The PDK used here is ASAP7 with modified .lib files: the timing, capacitance and power values were changed, while the .lef, .gds and wire RC files are unchanged. All results below are for the modified .lib, and differ from what the original PDK gives.

File: src/rtl/fir_tdm_mc_if.sv
// rtl/fir_tdm_mc_if.sv - coefficient, sample, result and status signals of fir_tdm_mc
interface fir_tdm_mc_if #(
  parameter int DW   = 18,
  parameter int CW   = 25,
  parameter int OW   = 18,
  parameter int TAPS = 32,
  parameter int CH   = 2
);
  localparam int AW  = (TAPS > 1) ? $clog2(TAPS) : 1;
  localparam int CHW = (CH > 1) ? $clog2(CH) : 1;

  logic [CW-1:0]  coef_din;
  logic [AW-1:0]  coef_addr;
  logic           coef_we;
  logic [31:0]    len;
  logic [DW-1:0]  in_data;
  logic [CHW-1:0] in_ch;
  logic           in_valid;
  logic           in_ready;
  logic [OW-1:0]  out_data;
  logic [CHW-1:0] out_ch;
  logic           out_valid;
  logic           busy;
  logic           sat;
  logic           coef_err;
  logic           flag_clr;

  modport master (
    output coef_din, coef_addr, coef_we, in_data, in_ch, in_valid, flag_clr,
    input  len, in_ready, out_data, out_ch, out_valid, busy, sat, coef_err
  );

  modport slave (
    input  coef_din, coef_addr, coef_we, in_data, in_ch, in_valid, flag_clr,
    output len, in_ready, out_data, out_ch, out_valid, busy, sat, coef_err
  );
endinterface

File: src/rtl/fir_tdm_mc.sv
// rtl/fir_tdm_mc.sv - time-multiplexed multi-channel FIR, optional decimation under FIR_TDM_DECIM_EN
module fir_tdm_mc #(
  parameter int DW        = 18,
  parameter int CW        = 25,
  parameter int OW        = 18,
  parameter int TAPS      = 32,
  parameter int CH        = 2,
  parameter int ACCW      = 48,
  parameter int OUT_SHIFT = 19,
  parameter int DECIM     = 1
) (
  input  logic          clk,
  input  logic          reset_n,
  fir_tdm_mc_if.slave   bus
);
  localparam int AW  = (TAPS > 1) ? $clog2(TAPS) : 1;
  localparam int AW1 = AW + 1;
  localparam int CHW = (CH > 1) ? $clog2(CH) : 1;
  localparam int PW  = DW + CW;
  localparam int RW  = ACCW + 1;

  localparam logic [CW-1:0]        COEF_UNITY = {{(CW-1){1'b0}}, 1'b1} << OUT_SHIFT;
  localparam logic signed [RW-1:0] HALF       = {{(RW-1){1'b0}}, 1'b1} << (OUT_SHIFT - 1);
  localparam logic signed [RW-1:0] OMAX       = RW'({1'b0, {(OW-1){1'b1}}});
  localparam logic signed [RW-1:0] OMIN       = ~OMAX;

  typedef enum logic [1:0] {S_IDLE, S_MAC, S_ROUND} state_t;

  state_t                state_q;
  logic signed [CW-1:0]  coef_q  [TAPS];
  logic signed [DW-1:0]  dline_q [CH][TAPS];
  logic [AW-1:0]         wptr_q  [CH];
  logic [AW-1:0]         k_q;
  logic [CHW-1:0]        ch_q;
  logic signed [ACCW-1:0] acc_q;
  logic                  in_ready_q;
  logic                  busy_q;
  logic                  out_valid_q;
  logic [OW-1:0]         out_data_q;
  logic [CHW-1:0]        out_ch_q;
  logic                  sat_q;
  logic                  coef_err_q;

  logic                  ch_ok;
  logic                  accept;
  logic                  run_mac;
  logic                  coef_addr_ok;
  logic                  coef_wr_ok;
  logic                  coef_drop;
  logic                  k_last;
  logic [AW-1:0]         rd_base;
  logic [AW-1:0]         rd_idx;
  logic signed [PW-1:0]  prod;
  logic signed [ACCW-1:0] prod_ext;
  logic signed [ACCW-1:0] acc_d;
  logic signed [RW-1:0]  rnd_sum;
  logic signed [RW-1:0]  rnd_shr;
  logic [OW-1:0]         out_data_d;
  logic                  clamp_hit;
  logic                  sat_d;
  logic                  coef_err_d;

  function automatic logic [AW-1:0] wrap_inc(input logic [AW-1:0] p);
    return (p == AW'(TAPS - 1)) ? '0 : p + 1'b1;
  endfunction

  assign ch_ok        = int'(bus.in_ch) < CH;
  assign accept       = (state_q == S_IDLE) && in_ready_q && bus.in_valid && ch_ok;
  assign coef_addr_ok = {1'b0, bus.coef_addr} < AW1'(TAPS);
  assign coef_wr_ok   = bus.coef_we && !busy_q && coef_addr_ok;
  assign coef_drop    = bus.coef_we && !coef_wr_ok;
  assign k_last       = (k_q == AW'(TAPS - 1));

`ifdef FIR_TDM_DECIM_EN
  localparam int PHW = (DECIM > 1) ? $clog2(DECIM) : 1;
  logic [PHW-1:0] phase_q [CH];

  assign run_mac = (phase_q[bus.in_ch] == PHW'(DECIM - 1));

  // per-channel decimation phase, advanced by every accepted sample
  always_ff @(posedge clk or negedge reset_n) begin
    if (!reset_n) begin
      for (int c = 0; c < CH; c++) phase_q[c] <= '0;
    end else if (accept) begin
      phase_q[bus.in_ch] <= run_mac ? '0 : phase_q[bus.in_ch] + 1'b1;
    end
  end
`else
  logic unused_decim;
  assign run_mac      = 1'b1;
  assign unused_decim = |DECIM;
`endif

  // circular read address: newest sample minus tap index, modulo TAPS
  always_comb begin
    rd_base = wptr_q[ch_q];
    if (rd_base >= k_q) rd_idx = rd_base - k_q;
    else                rd_idx = AW'(AW1'(rd_base) + AW1'(TAPS) - AW1'(k_q));
  end

  assign prod     = coef_q[k_q] * dline_q[ch_q][rd_idx];
  assign prod_ext = ACCW'(prod);
  assign acc_d    = acc_q + prod_ext;

  // round half up, then clamp into the signed output range
  always_comb begin
    rnd_sum    = RW'(acc_q) + HALF;
    rnd_shr    = rnd_sum >>> OUT_SHIFT;
    out_data_d = rnd_shr[OW-1:0];
    clamp_hit  = 1'b0;
    if (rnd_shr > OMAX) begin
      out_data_d = OMAX[OW-1:0];
      clamp_hit  = 1'b1;
    end else if (rnd_shr < OMIN) begin
      out_data_d = OMIN[OW-1:0];
      clamp_hit  = 1'b1;
    end
  end

  // coefficient bank; tap 0 resets to unity gain so the filter passes through
  always_ff @(posedge clk or negedge reset_n) begin
    if (!reset_n) begin
      for (int t = 0; t < TAPS; t++) coef_q[t] <= (t == 0) ? $signed(COEF_UNITY) : '0;
    end else if (coef_wr_ok) begin
      coef_q[bus.coef_addr] <= $signed(bus.coef_din);
    end
  end

  // delay lines: write on accept, advance the channel pointer after its last tap
  always_ff @(posedge clk or negedge reset_n) begin
    if (!reset_n) begin
      for (int c = 0; c < CH; c++) begin
        wptr_q[c] <= '0;
        for (int t = 0; t < TAPS; t++) dline_q[c][t] <= '0;
      end
    end else begin
      if (accept) dline_q[bus.in_ch][wptr_q[bus.in_ch]] <= $signed(bus.in_data);
      if (accept && !run_mac) wptr_q[bus.in_ch] <= wrap_inc(wptr_q[bus.in_ch]);
      if (state_q == S_MAC && k_last) wptr_q[ch_q] <= wrap_inc(wptr_q[ch_q]);
    end
  end

  // control FSM with registered handshake and result outputs
  always_ff @(posedge clk or negedge reset_n) begin
    if (!reset_n) begin
      state_q     <= S_IDLE;
      k_q         <= '0;
      ch_q        <= '0;
      acc_q       <= '0;
      in_ready_q  <= 1'b0;
      busy_q      <= 1'b0;
      out_valid_q <= 1'b0;
      out_data_q  <= '0;
      out_ch_q    <= '0;
    end else begin
      out_valid_q <= 1'b0;
      case (state_q)
        S_IDLE: begin
          in_ready_q <= 1'b1;
          busy_q     <= 1'b0;
          if (accept && run_mac) begin
            state_q    <= S_MAC;
            ch_q       <= bus.in_ch;
            k_q        <= '0;
            acc_q      <= '0;
            in_ready_q <= 1'b0;
            busy_q     <= 1'b1;
          end
        end
        S_MAC: begin
          acc_q <= acc_d;
          if (k_last) state_q <= S_ROUND;
          else        k_q     <= k_q + 1'b1;
        end
        S_ROUND: begin
          out_data_q  <= out_data_d;
          out_ch_q    <= ch_q;
          out_valid_q <= 1'b1;
          state_q     <= S_IDLE;
          in_ready_q  <= 1'b1;
          busy_q      <= 1'b0;
        end
        default: begin
          state_q    <= S_IDLE;
          in_ready_q <= 1'b0;
          busy_q     <= 1'b0;
        end
      endcase
    end
  end

  assign sat_d      = bus.flag_clr ? 1'b0 : (sat_q | ((state_q == S_ROUND) && clamp_hit));
  assign coef_err_d = bus.flag_clr ? 1'b0 : (coef_err_q | coef_drop);

  // sticky status flags; a clear wins over a same-cycle set
  always_ff @(posedge clk or negedge reset_n) begin
    if (!reset_n) begin
      sat_q      <= 1'b0;
      coef_err_q <= 1'b0;
    end else begin
      sat_q      <= sat_d;
      coef_err_q <= coef_err_d;
    end
  end

  assign bus.len       = 32'(TAPS);
  assign bus.in_ready  = in_ready_q;
  assign bus.out_data  = out_data_q;
  assign bus.out_ch    = out_ch_q;
  assign bus.out_valid = out_valid_q;
  assign bus.busy      = busy_q;
  assign bus.sat       = sat_q;
  assign bus.coef_err  = coef_err_q;
endmodule

File: src/flat_wrapper.sv
// flat-port wrapper written by rule: the top's interface ports become plain ports
module fir_tdm_mc_flat 
#(
  parameter int DW        = 18,
  parameter int CW        = 25,
  parameter int OW        = 18,
  parameter int TAPS      = 32,
  parameter int CH        = 2,
  parameter int ACCW      = 48,
  parameter int OUT_SHIFT = 19,
  parameter int DECIM     = 1
)
  (clk, reset_n, bus_coef_din, bus_coef_addr, bus_coef_we, bus_in_data, bus_in_ch, bus_in_valid, bus_flag_clr, bus_len, bus_in_ready, bus_out_data, bus_out_ch, bus_out_valid, bus_busy, bus_sat, bus_coef_err);
  fir_tdm_mc_if #(.DW(DW), .CW(CW), .OW(OW), .TAPS(TAPS), .CH(CH)) bus_i ();
  input  logic clk;
  input  logic reset_n;
  input wire logic [$bits(bus_i.coef_din)-1:0] bus_coef_din;
  input wire logic [$bits(bus_i.coef_addr)-1:0] bus_coef_addr;
  input wire logic [$bits(bus_i.coef_we)-1:0] bus_coef_we;
  input wire logic [$bits(bus_i.in_data)-1:0] bus_in_data;
  input wire logic [$bits(bus_i.in_ch)-1:0] bus_in_ch;
  input wire logic [$bits(bus_i.in_valid)-1:0] bus_in_valid;
  input wire logic [$bits(bus_i.flag_clr)-1:0] bus_flag_clr;
  output wire logic [$bits(bus_i.len)-1:0] bus_len;
  output wire logic [$bits(bus_i.in_ready)-1:0] bus_in_ready;
  output wire logic [$bits(bus_i.out_data)-1:0] bus_out_data;
  output wire logic [$bits(bus_i.out_ch)-1:0] bus_out_ch;
  output wire logic [$bits(bus_i.out_valid)-1:0] bus_out_valid;
  output wire logic [$bits(bus_i.busy)-1:0] bus_busy;
  output wire logic [$bits(bus_i.sat)-1:0] bus_sat;
  output wire logic [$bits(bus_i.coef_err)-1:0] bus_coef_err;
  assign bus_i.coef_din = bus_coef_din;
  assign bus_i.coef_addr = bus_coef_addr;
  assign bus_i.coef_we = bus_coef_we;
  assign bus_i.in_data = bus_in_data;
  assign bus_i.in_ch = bus_in_ch;
  assign bus_i.in_valid = bus_in_valid;
  assign bus_i.flag_clr = bus_flag_clr;
  assign bus_len = bus_i.len;
  assign bus_in_ready = bus_i.in_ready;
  assign bus_out_data = bus_i.out_data;
  assign bus_out_ch = bus_i.out_ch;
  assign bus_out_valid = bus_i.out_valid;
  assign bus_busy = bus_i.busy;
  assign bus_sat = bus_i.sat;
  assign bus_coef_err = bus_i.coef_err;
  fir_tdm_mc #(.DW(DW), .CW(CW), .OW(OW), .TAPS(TAPS), .CH(CH), .ACCW(ACCW), .OUT_SHIFT(OUT_SHIFT), .DECIM(DECIM)) u_core (.clk(clk), .reset_n(reset_n), .bus(bus_i));
endmodule
File: config.mk
export PLATFORM = asap7
export DESIGN_NAME = fir_tdm_mc_flat
export DESIGN_NICKNAME = d
export VERILOG_FILES = /design/src/rtl/fir_tdm_mc_if.sv /design/src/rtl/fir_tdm_mc.sv /design/src/flat_wrapper.sv
export SDC_FILE = /design/constraint.sdc
export NUM_CORES = 2
export LEC_CHECK = 0
export BC_NLDM_LIB_FILES = /design/modified/asap7sc7p5t_AO_RVT_FF_nldm_211120.lib /design/modified/asap7sc7p5t_INVBUF_RVT_FF_nldm_220122.lib /design/modified/asap7sc7p5t_OA_RVT_FF_nldm_211120.lib /design/modified/asap7sc7p5t_SIMPLE_RVT_FF_nldm_211120.lib /design/modified/asap7sc7p5t_SEQ_RVT_FF_nldm_220123.lib
export BUFFER_PORTS_ARGS = -buffer_cell BUFx2_ASAP7_75t_R
export CAP_MARGIN = 20
export CORE_UTILIZATION = 45
export CORNER = BC
export DETAILED_ROUTE_END_ITERATION = 10
export PLACE_DENSITY = 0.64
export SETUP_SLACK_MARGIN = 5.0
export SYNTH_ARGS = -nofsm -noshare
export SYNTH_HDL_FRONTEND = slang
export SYNTH_SLANG_ARGS = --single-unit
File: constraint.sdc
# times in ps, capacitances in fF
create_clock -name clk -period 2210 [get_ports clk]
set_input_delay 442 -clock clk [delete_from_list [all_inputs] [get_ports clk]]
set_output_delay 442 -clock clk [all_outputs]
set_load 0.5 [all_outputs]
File: asap7_excerpts/config.mk
# Excerpt of asap7/config.mk
# The design's config.mk overrides what is set with ?=.
export DONT_USE_CELLS          = *x1p*_ASAP7* *xp*_ASAP7*
export DONT_USE_CELLS          += SDF* ICG*
export IO_PLACER_H             ?= M4
export IO_PLACER_V             ?= M5
export MIN_ROUTING_LAYER       ?= M2
export MIN_CLK_ROUTING_LAYER   ?= M4
export MAX_ROUTING_LAYER       ?= M7
File: asap7_excerpts/tech.lef
# Excerpt of asap7/lef/asap7_tech_1x_201209.lef
LAYER M2
  TYPE ROUTING ;
  DIRECTION HORIZONTAL ;
  WIDTH 0.018 ;
  PITCH 0.045 0.036 ;
END M2
LAYER M3
  TYPE ROUTING ;
  DIRECTION VERTICAL ;
  PITCH 0.036 ;
  WIDTH 0.018 ;
END M3
LAYER M4
  TYPE ROUTING ;
  DIRECTION HORIZONTAL ;
  PITCH 0.048 ;
  WIDTH 0.024 ;
END M4
LAYER M5
  TYPE ROUTING ;
  DIRECTION VERTICAL ;
  PITCH 0.048 ;
  WIDTH 0.024 ;
END M5
LAYER M6
  TYPE ROUTING ;
  DIRECTION HORIZONTAL ;
  PITCH 0.064 ;
  WIDTH 0.032 ;
END M6
LAYER M7
  TYPE ROUTING ;
  DIRECTION VERTICAL ;
  PITCH 0.064 ;
  WIDTH 0.032 ;
  TYPE ROUTING ;
  DIRECTION VERTICAL ;
END M7
# Excerpt of asap7/lef/asap7sc7p5t_28_R_1x_220121a.lef
SITE asap7sc7p5t
  CLASS CORE ;
  SIZE 0.054 BY 0.270 ;
END asap7sc7p5t
File: asap7_excerpts/setRC.tcl
# Excerpt of asap7/setRC.tcl
# kohm/um and fF/um, for estimates until the routed wires are extracted.
set_layer_rc -layer M2 -resistance 4.62311E-02 -capacitance 1.84542E-01
set_layer_rc -layer M3 -resistance 3.63251E-02 -capacitance 1.53955E-01
set_layer_rc -layer M4 -resistance 2.03083E-02 -capacitance 1.89434E-01
set_layer_rc -layer M5 -resistance 1.93005E-02 -capacitance 1.71593E-01
set_layer_rc -layer M6 -resistance 1.18619E-02 -capacitance 1.76146E-01
set_layer_rc -layer M7 -resistance 1.25311E-02 -capacitance 1.47030E-01
set_wire_rc -signal -resistance 3.23151E-02 -capacitance 1.73323E-01
set_wire_rc -clock -resistance 5.13971E-02 -capacitance 1.44549E-01
File: asap7_excerpts/modified/cells.lib
/* modified .lib: these are not the original PDK's values */
/* Excerpt of the modified library that the flow read. It holds, for a selection of cell families,
   the type with the most total area after synthesis. Some cells of the worst setup path after
   layout are included. Some of that path's arcs have their delay table, with only the index points
   near the path's slews and loads. The other tables are samples, cut to their first index points.
   Units and nominal conditions, the same in each file, are given once. Everything else is left out.
   */
/* /design/modified/asap7sc7p5t_AO_RVT_FF_nldm_211120.lib (modified) */
library (asap7sc7p5t_AO_RVT_FF_nldm_211120) {
  delay_model : table_lookup;
  capacitive_load_unit (1,ff);
  leakage_power_unit : "1pW";
  time_unit : "1ps";
  voltage_unit : "1V";
  input_threshold_pct_fall : 50;
  input_threshold_pct_rise : 50;
  nom_voltage : 0.77;
  output_threshold_pct_fall : 50;
  output_threshold_pct_rise : 50;
  slew_lower_threshold_pct_fall : 10;
  slew_lower_threshold_pct_rise : 10;
  slew_upper_threshold_pct_fall : 90;
  slew_upper_threshold_pct_rise : 90;
  lu_table_template (delay_template_7x7_x1) {
    variable_1 : input_net_transition;
    variable_2 : total_output_net_capacitance;
  }
  power_lut_template (power_template_7x7_x1) {
    variable_1 : input_transition_time;
    variable_2 : total_output_net_capacitance;
  }
  cell (AO21x1_ASAP7_75t_R) {
    area : 0.08748;
    leakage_power () {
      value : 58.2307;
    }
    pin (Y) {
      direction : output;
      function : "(A1 * A2) + (B)";
      timing () {
        related_pin : "A2";
        timing_sense : positive_unate;
        timing_type : combinational;
        cell_fall (delay_template_7x7_x1) {
          index_1 ("5, 10, 20");
          index_2 ("0.72, 1.44, 2.88, 5.76, 11.52");
          values ( \
            "9.73476, 11.2976, 14.015, 18.9829, 28.6352", \
            "10.7243, 12.2811, 14.9899, 19.9635, 29.6042", \
            "12.5934, 14.1721, 16.904, 21.8791, 31.5348" \
          );
        }
      }
      internal_power () {
        related_pin : "B";
        when : "(!A1 * !A2)";
        rise_power (power_template_7x7_x1) {
          index_1 ("5, 10");
          index_2 ("0.72, 1.44");
          values ( \
            "0.100896, 0.105643", \
            "0.0960514, 0.0999572" \
          );
        }
      }
    }
    pin (A1) {
      direction : input;
      capacitance : 0.651008;
      rise_capacitance : 0.651008;
      fall_capacitance : 0.642177;
    }
    pin (A2) {
      direction : input;
      capacitance : 0.665882;
      rise_capacitance : 0.665882;
      fall_capacitance : 0.665701;
    }
    pin (B) {
      direction : input;
      capacitance : 0.666186;
      rise_capacitance : 0.658159;
      fall_capacitance : 0.666186;
    }
  }
}
/* /design/modified/asap7sc7p5t_INVBUF_RVT_FF_nldm_220122.lib (modified) */
library (asap7sc7p5t_INVBUF_RVT_FF_nldm_211120) {
  lu_table_template (delay_template_7x7_x1) {
    variable_1 : input_net_transition;
    variable_2 : total_output_net_capacitance;
  }
  cell (BUFx2_ASAP7_75t_R) {
    area : 0.0729;
    leakage_power () {
      value : 103.505;
    }
    pin (Y) {
      direction : output;
      function : "A";
    }
    pin (A) {
      direction : input;
      capacitance : 0.842481;
      rise_capacitance : 0.842481;
      fall_capacitance : 0.841991;
    }
  }
  cell (BUFx3_ASAP7_75t_R) {
    area : 0.08748;
    pin (Y) {
      direction : output;
      function : "A";
      timing () {
        related_pin : "A";
        timing_sense : positive_unate;
        timing_type : combinational;
        cell_fall (delay_template_7x7_x1) {
          index_1 ("80, 160, 320");
          index_2 ("46.08, 92.16");
          values ( \
            "50.0112, 77.3835", \
            "57.3724, 84.7878", \
            "68.4205, 95.8488" \
          );
        }
      }
    }
    pin (A) {
      direction : input;
      capacitance : 1.01253;
      rise_capacitance : 1.01231;
      fall_capacitance : 1.01253;
    }
  }
  cell (INVx1_ASAP7_75t_R) {
    area : 0.04374;
    leakage_power () {
      value : 35.2255;
    }
    pin (Y) {
      direction : output;
      function : "!A";
    }
    pin (A) {
      direction : input;
      capacitance : 0.779436;
      rise_capacitance : 0.779393;
      fall_capacitance : 0.779436;
    }
  }
  cell (INVx3_ASAP7_75t_R) {
    area : 0.0729;
    pin (Y) {
      direction : output;
      function : "!A";
      timing () {
        related_pin : "A";
        timing_sense : negative_unate;
        timing_type : combinational;
        cell_rise (delay_template_7x7_x1) {
          index_1 ("40, 80, 160, 320");
          index_2 ("23.04, 46.08");
          values ( \
            "33.6399, 52.6281", \
            "44.9075, 65.9865", \
            "60.5224, 88.5567", \
            "82.2916, 119.61" \
          );
        }
      }
    }
    pin (A) {
      direction : input;
      capacitance : 2.23377;
      rise_capacitance : 2.23288;
      fall_capacitance : 2.23377;
    }
  }
}
/* /design/modified/asap7sc7p5t_OA_RVT_FF_nldm_211120.lib (modified) */
library (asap7sc7p5t_OA_RVT_FF_nldm_211120) {
  lu_table_template (delay_template_7x7_x1) {
    variable_1 : input_net_transition;
    variable_2 : total_output_net_capacitance;
  }
  cell (OA211x2_ASAP7_75t_R) {
    area : 0.11664;
    leakage_power () {
      value : 74.7116;
    }
    pin (Y) {
      direction : output;
      function : "(A1 * B * C) + (A2 * B * C)";
      timing () {
        related_pin : "A2";
        timing_sense : positive_unate;
        timing_type : combinational;
        cell_fall (delay_template_7x7_x1) {
          index_1 ("40, 80, 160");
          index_2 ("1.44, 2.88, 5.76");
          values ( \
            "23.8686, 25.9136, 29.2623", \
            "30.097, 32.2674, 35.783", \
            "39.1047, 41.4756, 45.2193" \
          );
        }
      }
    }
    pin (A1) {
      direction : input;
      capacitance : 0.730574;
      rise_capacitance : 0.724463;
      fall_capacitance : 0.730574;
    }
    pin (A2) {
      direction : input;
      capacitance : 0.770066;
      rise_capacitance : 0.76959;
      fall_capacitance : 0.770066;
    }
    pin (B) {
      direction : input;
      capacitance : 0.589973;
      rise_capacitance : 0.589973;
      fall_capacitance : 0.580893;
    }
    pin (C) {
      direction : input;
      capacitance : 0.603802;
      rise_capacitance : 0.603802;
      fall_capacitance : 0.592842;
    }
  }
}
/* /design/modified/asap7sc7p5t_SIMPLE_RVT_FF_nldm_211120.lib (modified) */
library (asap7sc7p5t_SIMPLE_RVT_FF_nldm_250407) {
  lu_table_template (delay_template_7x7) {
    variable_1 : input_net_transition;
    variable_2 : total_output_net_capacitance;
  }
  power_lut_template (power_template_7x7) {
    variable_1 : input_transition_time;
    variable_2 : total_output_net_capacitance;
  }
  cell (AND2x2_ASAP7_75t_R) {
    area : 0.08748;
    cell_leakage_power : 105.098;
    leakage_power () {
      value : 105.098;
    }
    pin (Y) {
      direction : output;
      function : "(A * B)";
      timing () {
        related_pin : "A";
        timing_sense : positive_unate;
        timing_type : combinational;
        cell_fall (delay_template_7x7) {
          index_1 ("5, 10, 20");
          index_2 ("2.88, 5.76, 11.52");
          values ( \
            "8.693, 10.649, 14.2086", \
            "9.56051, 11.5188, 15.0825", \
            "11.2573, 13.2177, 16.7884" \
          );
        }
      }
    }
    pin (A) {
      direction : input;
      capacitance : 0.808704;
      rise_capacitance : 0.808704;
      fall_capacitance : 0.792557;
    }
    pin (B) {
      direction : input;
      capacitance : 0.825126;
      rise_capacitance : 0.823879;
      fall_capacitance : 0.825126;
    }
  }
  cell (FAx1_ASAP7_75t_R) {
    area : 0.20412;
    cell_leakage_power : 146.884;
    leakage_power () {
      value : 146.884;
    }
    pin (CON) {
      direction : output;
      function : "(!A * !B) + (!A * !CI) + (!B * !CI)";
      timing () {
        related_pin : "A";
        timing_sense : negative_unate;
        timing_type : combinational;
        cell_rise (delay_template_7x7) {
          index_1 ("5, 10");
          index_2 ("0.72, 1.44");
          values ( \
            "8.56812, 10.8739", \
            "9.39424, 11.7077" \
          );
        }
      }
    }
    pin (SN) {
      direction : output;
      function : "(A * B * !CI) + (A * !B * CI) + (!A * B * CI) + (!A * !B * !CI)";
    }
    pin (A) {
      direction : input;
      capacitance : 2.92189;
      rise_capacitance : 2.92189;
      fall_capacitance : 2.9192;
    }
    pin (B) {
      direction : input;
      capacitance : 3.20603;
      rise_capacitance : 3.20136;
      fall_capacitance : 3.20603;
    }
    pin (CI) {
      direction : input;
      capacitance : 2.36134;
      rise_capacitance : 2.35813;
      fall_capacitance : 2.36134;
    }
  }
  cell (NAND2x1_ASAP7_75t_R) {
    area : 0.08748;
    cell_leakage_power : 72.2926;
    leakage_power () {
      value : 72.2926;
    }
    pin (Y) {
      direction : output;
      function : "(!A) + (!B)";
      timing () {
        related_pin : "A";
        timing_sense : negative_unate;
        timing_type : combinational;
        cell_rise (delay_template_7x7) {
          index_1 ("5, 10, 20");
          index_2 ("0.72, 1.44, 2.88");
          values ( \
            "4.26522, 5.36646, 7.50712", \
            "5.16669, 6.27451, 8.42974", \
            "6.76187, 8.08, 10.3202" \
          );
        }
      }
    }
    pin (A) {
      direction : input;
      capacitance : 1.56452;
      rise_capacitance : 1.56452;
      fall_capacitance : 1.5157;
    }
    pin (B) {
      direction : input;
      capacitance : 1.5668;
      rise_capacitance : 1.56446;
      fall_capacitance : 1.5668;
    }
  }
  cell (NOR2x1_ASAP7_75t_R) {
    area : 0.08748;
    cell_leakage_power : 28.8999;
    leakage_power () {
      value : 28.8999;
    }
    pin (Y) {
      direction : output;
      function : "(!A * !B)";
      timing () {
        related_pin : "A";
        timing_sense : negative_unate;
        timing_type : combinational;
        cell_rise (delay_template_7x7) {
          index_1 ("5, 10");
          index_2 ("0.72, 1.44");
          values ( \
            "3.63815, 4.65107", \
            "4.29164, 5.33689" \
          );
        }
      }
      internal_power () {
        related_pin : "B";
        rise_power (power_template_7x7) {
          index_1 ("5, 10, 20");
          index_2 ("0.72, 1.44");
          values ( \
            "0.384633, 0.393522", \
            "0.37475, 0.382122", \
            "0.373004, 0.376744" \
          );
        }
      }
    }
    pin (A) {
      direction : input;
      capacitance : 1.61237;
      rise_capacitance : 1.55807;
      fall_capacitance : 1.61237;
    }
    pin (B) {
      direction : input;
      capacitance : 1.6342;
      rise_capacitance : 1.6342;
      fall_capacitance : 1.6313;
    }
  }
  cell (OR3x1_ASAP7_75t_R) {
    area : 0.08748;
    cell_leakage_power : 96.1048;
    leakage_power () {
      value : 96.1048;
    }
    pin (Y) {
      direction : output;
      function : "(A) + (B) + (C)";
      timing () {
        related_pin : "C";
        timing_sense : positive_unate;
        timing_type : combinational;
        cell_fall (delay_template_7x7) {
          index_1 ("5, 10, 20");
          index_2 ("0.72, 1.44");
          values ( \
            "11.8489, 13.3891", \
            "12.3795, 13.9192", \
            "13.4011, 14.9337" \
          );
        }
      }
    }
    pin (A) {
      direction : input;
      capacitance : 0.928247;
      rise_capacitance : 0.928247;
      fall_capacitance : 0.926503;
    }
    pin (B) {
      direction : input;
      capacitance : 0.870726;
      rise_capacitance : 0.854073;
      fall_capacitance : 0.870726;
    }
    pin (C) {
      direction : input;
      capacitance : 0.917701;
      rise_capacitance : 0.899091;
      fall_capacitance : 0.917701;
    }
  }
  cell (TIEHIx1_ASAP7_75t_R) {
    area : 0.04374;
    cell_leakage_power : 0.657283;
    leakage_power () {
      value : 0.657283;
    }
    pin (H) {
      direction : output;
      function : "1";
    }
  }
  cell (XNOR2x1_ASAP7_75t_R) {
    area : 0.17496;
    pin (Y) {
      direction : output;
      function : "(A * B) + (!A * !B)";
      timing () {
        related_pin : "B";
        timing_sense : non_unate;
        timing_type : combinational;
        cell_rise (delay_template_7x7) {
          index_1 ("10, 20");
          index_2 ("0.72, 1.44");
          values ( \
            "5.30547, 6.48186", \
            "6.39445, 7.76768" \
          );
        }
      }
    }
    pin (A) {
      direction : input;
      capacitance : 2.3369;
      rise_capacitance : 2.27485;
      fall_capacitance : 2.3369;
    }
    pin (B) {
      direction : input;
      capacitance : 2.36194;
      rise_capacitance : 2.34208;
      fall_capacitance : 2.36194;
    }
  }
  cell (XNOR2x2_ASAP7_75t_R) {
    area : 0.16038;
    cell_leakage_power : 95.7063;
    leakage_power () {
      value : 95.7063;
    }
    pin (Y) {
      direction : output;
      function : "(A * B) + (!A * !B)";
    }
    pin (A) {
      direction : input;
      capacitance : 1.50431;
      rise_capacitance : 1.4954;
      fall_capacitance : 1.50431;
    }
    pin (B) {
      direction : input;
      capacitance : 1.40993;
      rise_capacitance : 1.40993;
      fall_capacitance : 1.27632;
    }
  }
}
/* /design/modified/asap7sc7p5t_SEQ_RVT_FF_nldm_220123.lib (modified) */
library (asap7sc7p5t_SEQ_RVT_FF_nldm_220123) {
  lu_table_template (delay_template_7x7) {
    variable_1 : input_net_transition;
    variable_2 : total_output_net_capacitance;
  }
  power_lut_template (passive_power_template_7x1) {
    variable_1 : input_transition_time;
  }
  cell (DFFASRHQNx1_ASAP7_75t_R) {
    area : 0.37908;
    leakage_power () {
      value : 194.484;
    }
    pin (QN) {
      direction : output;
      function : "IQN";
      timing () {
        related_pin : "CLK";
        timing_sense : non_unate;
        timing_type : rising_edge;
        cell_fall (delay_template_7x7) {
          index_1 ("10, 20, 40");
          index_2 ("23.04, 46.08");
          values ( \
            "79.9235, 122.248", \
            "82.1331, 124.431", \
            "85.4425, 127.78" \
          );
        }
      }
    }
    pin (CLK) {
      direction : input;
      capacitance : 0.52831;
      rise_capacitance : 0.52831;
      fall_capacitance : 0.528106;
      internal_power () {
        when : "(!D * !RESETN * !SETN * !QN)";
        rise_power (passive_power_template_7x1) {
          index_1 ("5, 10, 20");
          values ( \
            "0.204045, 0.201093, 0.198233" \
          );
        }
      }
    }
    pin (D) {
      direction : input;
      capacitance : 0.6546;
      rise_capacitance : 0.6546;
      fall_capacitance : 0.651537;
    }
    pin (RESETN) {
      direction : input;
      capacitance : 0.843054;
      rise_capacitance : 0.843054;
      fall_capacitance : 0.840318;
    }
    pin (SETN) {
      direction : input;
      capacitance : 1.22268;
      rise_capacitance : 1.22022;
      fall_capacitance : 1.22268;
    }
    ff (IQN,IQNN) {
      clear : "!SETN";
      clocked_on : "CLK";
      next_state : "!D";
      preset : "!RESETN";
    }
  }
}
The following results are with the modified .lib, not the original.
* Use of the excerpt's cells after synthesis
Cells by type:
- DFFASRHQNx1 | number 2042, area of all instances 774.081 µm²
- AO21x1 | number 2284, area of all instances 199.804 µm²
- NOR2x1 | number 1754, area of all instances 153.440 µm²
- FAx1 | number 461, area of all instances 94.099 µm²
- AND2x2 | number 956, area of all instances 83.631 µm²
- BUFx2 | number 1114, area of all instances 81.211 µm²
- NAND2x1 | number 927, area of all instances 81.094 µm²
- OA211x2 | number 669, area of all instances 78.032 µm²
- INVx1 | number 1111, area of all instances 48.595 µm²
- OR3x1 | number 455, area of all instances 39.803 µm²
- XNOR2x2 | number 192, area of all instances 30.793 µm²
- BUFx3 | number 29, area of all instances 2.537 µm²
- XNOR2x1 | number 1, area of all instances 0.175 µm²
- INVx3 | number 1, area of all instances 0.073 µm²
- TIEHIx1 | number 1, area of all instances 0.044 µm²
- other types (32) | number 1283, area of all instances 143.642 µm²
- total | number 13280, area of all instances 1811.055 µm²

* Worst setup path after layout, arc by arc
Extracted parasitics: loads include the wires, and delays are computed at the effective capacitance, not at the whole load.
Launch: kind reg2reg, clock arrival at the launching flip-flop 86.9 ps
Arc by arc:
- DFFASRHQNx1 | pins CLK to QN, edge in and out rise to fall, wire delay to the input 0.0 ps, input slew 12.1 ps, fanout 19, load 26.80 fF, cell delay 83.8 ps
- INVx3 | pins A to Y, edge in and out fall to rise, wire delay to the input 5.4 ps, input slew 120.2 ps, fanout 39, load 43.86 fF, cell delay 56.6 ps
- XNOR2x2 | pins A to Y, edge in and out rise to fall, wire delay to the input 1.7 ps, input slew 128.7 ps, fanout 27, load 34.65 fF, cell delay 43.3 ps
- BUFx6f | pins A to Y, edge in and out fall to fall, wire delay to the input 5.5 ps, input slew 64.8 ps, fanout 86, load 101.37 fF, cell delay 30.8 ps
- BUFx6f | pins A to Y, edge in and out fall to fall, wire delay to the input 23.3 ps, input slew 104.5 ps, fanout 95, load 122.68 fF, cell delay 36.1 ps
- BUFx3 | pins A to Y, edge in and out fall to fall, wire delay to the input 63.7 ps, input slew 211.1 ps, fanout 41, load 47.61 fF, cell delay 57.5 ps
- OA211x2 | pins A2 to Y, edge in and out fall to fall, wire delay to the input 10.7 ps, input slew 77.5 ps, fanout 1, load 1.04 fF, cell delay 29.1 ps
- OR3x1 | pins C to Y, edge in and out fall to fall, wire delay to the input 0.1 ps, input slew 9.3 ps, fanout 1, load 0.65 fF, cell delay 12.1 ps
- OA211x2 | pins B to Y, edge in and out fall to fall, wire delay to the input 0.0 ps, input slew 6.9 ps, fanout 1, load 0.71 fF, cell delay 18.3 ps
- AO21x1 | pins B to Y, edge in and out fall to fall, wire delay to the input 0.0 ps, input slew 9.5 ps, fanout 1, load 2.93 fF, cell delay 15.5 ps
- OA21x2 | pins A2 to Y, edge in and out fall to fall, wire delay to the input 0.9 ps, input slew 14.8 ps, fanout 1, load 0.81 fF, cell delay 13.8 ps
- AO21x1 | pins A2 to Y, edge in and out fall to fall, wire delay to the input 0.1 ps, input slew 5.4 ps, fanout 6, load 9.98 fF, cell delay 21.9 ps
- [15 not listed]
- XNOR2x2 | pins B to Y, edge in and out rise to fall, wire delay to the input 0.2 ps, input slew 9.5 ps, fanout 3, load 3.37 fF, cell delay 17.6 ps
- AND2x2 | pins A to Y, edge in and out fall to fall, wire delay to the input 0.1 ps, input slew 8.4 ps, fanout 4, load 3.81 fF, cell delay 9.8 ps
- AO21x1 | pins A1 to Y, edge in and out fall to fall, wire delay to the input 0.3 ps, input slew 7.0 ps, fanout 2, load 1.73 fF, cell delay 12.8 ps
- AO21x1 | pins A1 to Y, edge in and out fall to fall, wire delay to the input 0.1 ps, input slew 9.1 ps, fanout 1, load 1.01 fF, cell delay 11.7 ps
- AO21x1 | pins A2 to Y, edge in and out fall to fall, wire delay to the input 0.1 ps, input slew 6.2 ps, fanout 4, load 3.51 fF, cell delay 15.2 ps
- AO21x1 | pins B to Y, edge in and out fall to fall, wire delay to the input 0.3 ps, input slew 15.3 ps, fanout 1, load 0.79 fF, cell delay 12.5 ps
- AO21x1 | pins A2 to Y, edge in and out fall to fall, wire delay to the input 0.1 ps, input slew 5.4 ps, fanout 1, load 0.68 fF, cell delay 9.7 ps
- AO21x1 | pins A1 to Y, edge in and out fall to fall, wire delay to the input 0.0 ps, input slew 5.0 ps, fanout 1, load 0.72 fF, cell delay 10.3 ps
- AO21x1 | pins B to Y, edge in and out fall to fall, wire delay to the input 0.1 ps, input slew 5.1 ps, fanout 3, load 2.94 fF, cell delay 15.1 ps
- AO21x1 | pins A1 to Y, edge in and out fall to fall, wire delay to the input 0.2 ps, input slew 13.1 ps, fanout 1, load 2.41 fF, cell delay 15.3 ps
- XNOR2x1 | pins B to Y, edge in and out fall to rise, wire delay to the input 0.2 ps, input slew 11.3 ps, fanout 1, load 0.69 fF, cell delay 5.4 ps
- AO32x1 | pins A3 to Y, edge in and out rise to rise, wire delay to the input 0.1 ps, input slew 6.7 ps, fanout 1, load 0.85 fF, cell delay 12.8 ps
End of the path: arrival time 1113.0 ps, required time 2277.5 ps, slack 1164.4 ps

The following results are with the modified .lib, not the original.
==> results.tsv <==
stage	metric	value	unit
setup_path	r2r-end	u_core.acc_q[47]	
clock_tree	cts_buffer_depth	4	
logic_synthesis	yosys-top-cells-area	DFFASRHQNx1 (43%), AO21x1 (11%), NOR2x1 (8.5%)	
global_route	grt_max_degree	122	
setup_path	worst_ep_required_time	2277	ps
worst_hold_path	min_path_cells	1	
setup_path	reg2reg_depth	38	
clock_tree	path_clk_slew	13	ps
routing	via_count	125000	
global_route	grtUsageTotal	12.5	%
timing	finalSetupTns	0	ps
routing	dr.pass1.iters	5	
global_route	grt_pass1_wl	67000	µm
setup_path	r2r_slack	1164	ps
finish	diodes	0	
setup_path	critPathSlowestCell	DFFASRHQNx1	
global_route	first_global_vias	107000	
timing	tightestPinTransition	382	ps
setup_path	cp_common_cell	AO21x1	
finish	areaGrowthSynthToFinish	6.20	%
setup_path	startpoint	u_core.k_q[0]	
die	die_h	65.4	µm
timing	max_freq	0.956	GHz
setup_path	slowest_delay	84	ps
die	rows	234	
logic_synthesis	yosys_warnings	1	
die	die_w	65.4	µm
logic_synthesis	synthFlopType	DFFASRHQNx1	
die	io_pins	110	
routing	wirelength	45600	µm
setup_path	crit_type	reg -> reg	
placed_design	io_buffers	77	
clock_tree	cts-root-buf	BUFx16f	
timing	finalSetupViolCount	0	
placed_design	dp_hpwl	28400	µm
run_status	status	finished, violations left	
die	fp.coreArea	4010	µm²
routing	drcViolationCount	0	
die	initial_utilization	45.2	%
logic_synthesis	ys_async_sr_fraction	100	%
flow_run	cap_viol_max_count	0	
worst_hold_path	min_from	u_core.bus.out_data[4]	
clock_tree	holdBufCountCts	0	
setup_path	cp.buffers_inverters	11	
logic_synthesis	ys_top_cells_by_count	AO21x1 (2284), DFFASRHQNx1 (2042), NOR2x1 (1754)	
logic_synthesis	yosysMostFrequentCell	AO21x1	
clock_tree	cts_buffers	90	
timing	post-route-min-period	1046	ps
clock_tree	cts.sinks	2042	
setup_path	cp_top_family	buffers and inverters	
timing	rsz0062_at_grt	false	
logic_synthesis	synth_seq_cells	2042	
placed_design	gp_congestion	0.584	
routing	detail_route.vias_per_cell	8.18	
timing	fin_skew	20.4	ps
timing	slew_viol_final	54	
logic_synthesis	synth_area_per_cell	0.136	µm²
global_route	grt-ovfl-total	0	
routing	antenna_left	0	
run_status	violations	slew limit	
timing	hold_violations	0	
die	dieArea	4280	µm²
setup_path	cp-end-kind	register	
logic_synthesis	synth_top_cell_by_area	DFFASRHQNx1	
clock_tree	clock_latency	95	ps
timing	maxSlewHeadroom	-19.2	%
logic_synthesis	synth_top_area_share	42.7	%
setup_path	crit_arrival	1113	ps
logic_synthesis	yosysSeqAreaShare	42.7	%
routing	wire_per_inst	2.98	µm
clock_tree	cts_resized	0	
logic_synthesis	syn-cell-area	1810	µm²
finish	final_core_util	48.0	%
logic_synthesis	yosysUniqueCellTypes	47	
setup_path	cp-start-kind	register	
clock_tree	postCtsSetupRepairBufs	0	
setup_path	crit_path_max_fanout	95	
worst_hold_path	min_to	u_core.bus.out_data[4]	
clock_tree	h-tree-depth	3	
timing	finalCritPeriodShare	47.3	%
finish	drive_gt1_share	20.1	%
worst_hold_path	hold_path_class	reg -> reg	
finish	nNetsFinal	15100	
logic_synthesis	netlist_instances	13300	
clock_tree	cts_tree	built	
setup_path	rr_startpoint	u_core.k_q[0]	
routing	drt_iter0_drc	3072	
## cells by family after synthesis
family / count (synthesis) / synth area share, %
other cells: 2 / 0.00483
fa+ha+maj: 500 / 5.48
flops: 2042 / 42.7
xor+xnor: 259 / 2.29
compound gates: 3760 / 20.5
simple gates: 4454 / 21.6
buf+inv: 2263 / 7.37
## worst max path at each step
stage | to | slack [ps] | cells after the start
6_report | u_core.acc_q[47] | 1164 | 38
5_1_grt | u_core.acc_q[47] | 1150 | 38
4_1_cts | u_core.acc_q[47] | 1205 | 38
3_5_place_dp | u_core.acc_q[47] | 1219 | 38
3_3_place_gp | u_core.acc_q[47] | 1226 | 38
2_1_floorplan | u_core.acc_q[47] | 1258 | 49
## worst reg2reg max path: cells and delay by family, from the launching register on
family	cells	stage delay, ps
AOI/OAI and AO/OA	14	227
xor gates and xnor gates	4	91
adders and majority gates	6	165
buffers and inverters	11	399
DFF	1	84
and+or+nand+nor	3	61
## routing by layer
metal  GRT usage, %  vias up  part of all wire (%)  wire length (µm)
M3             25.2     8895                    48             22100
M7                0        -                     0                 0
M1                -    42600                     -                 -
M5             1.35        2                   1.6               739
M2             31.9    73300                    37             16800
M6                0        0                     0                 0
M4             2.95      423                    13              6010
## registers in the layout (all words and copies together) (netlist names)
register              cells
u_core.bus.sat            1
u_core.acc_q             48
u_core.wptr_q            10
u_core.coef_q           800
u_core.state_q            2
u_core.bus.in_ready       1
u_core.ch_q               1
u_core.bus.out_ch         1
u_core.bus.coef_err       1
u_core.bus.busy           1
u_core.bus.out_valid      1
u_core.dline_q         1152
u_core.k_q                5
u_core.bus.out_data      18
## metrics by stage
stage | area, µm² | setup WS [ps] | cells | hold slack, ps
floorplan | 1900 | 1258 | 15400 | 29.2
global placement | 1860 | 1226 | 15100 | 30.1
detailed placement | 1870 | 1219 | 15100 | 30.2
CTS | 1920 | 1205 | 15300 | 30.4
global route | 1920 | 1150 | 15300 | 31.3
finish | 1920 | 1164 | 15300 | 30.1
## layout make-up
type / count / area [µm²]
multi-input cells: 8973 / 903
repair buffers: 251 / 39.6
flip-flops and latches: 2042 / 774
well taps: 704 / 20.5
tie cells: 2074 / 90.7
clock inverters: 49 / 5.28
inverters: 1113 / 48.9
clock buffers: 108 / 40.7
fillers: 20300 / 2080
## cell usage in the layout, fill, tap and decap left out, types with 7 or more instances in the layout
cell and count:
AO21x1 2284, TIEHIx1 2043, DFFASRHQNx1 2042, NOR2x1 1754, INVx1 1114, AND2x2 956
NAND2x1 927, OA211x2 669, FAx1 461, OR3x1 455, OA21x2 447, XNOR2x2 192
AND3x1 171, OAI21x1 127, BUFx24 121, OR2x2 116, AOI21x1 86, BUFx3 81
BUFx2 76, XOR2x2 66, AND4x1 46, OAI22x1 41, MAJx2 39, BUFx6f 39
TIELOx1 31, AO221x1 17, AOI211x1 17, AO32x1 16, BUFx16f 16, INVx3 15
OA33x2 15, INVx4 15, OR4x1 14, BUFx4f 10, AO211x2 9, NAND3x1 8
OA22x2 7, BUFx5 7
Power is not shown: default switching activity piles up to over one toggle a cycle in this logic, so the estimate is an artifact.
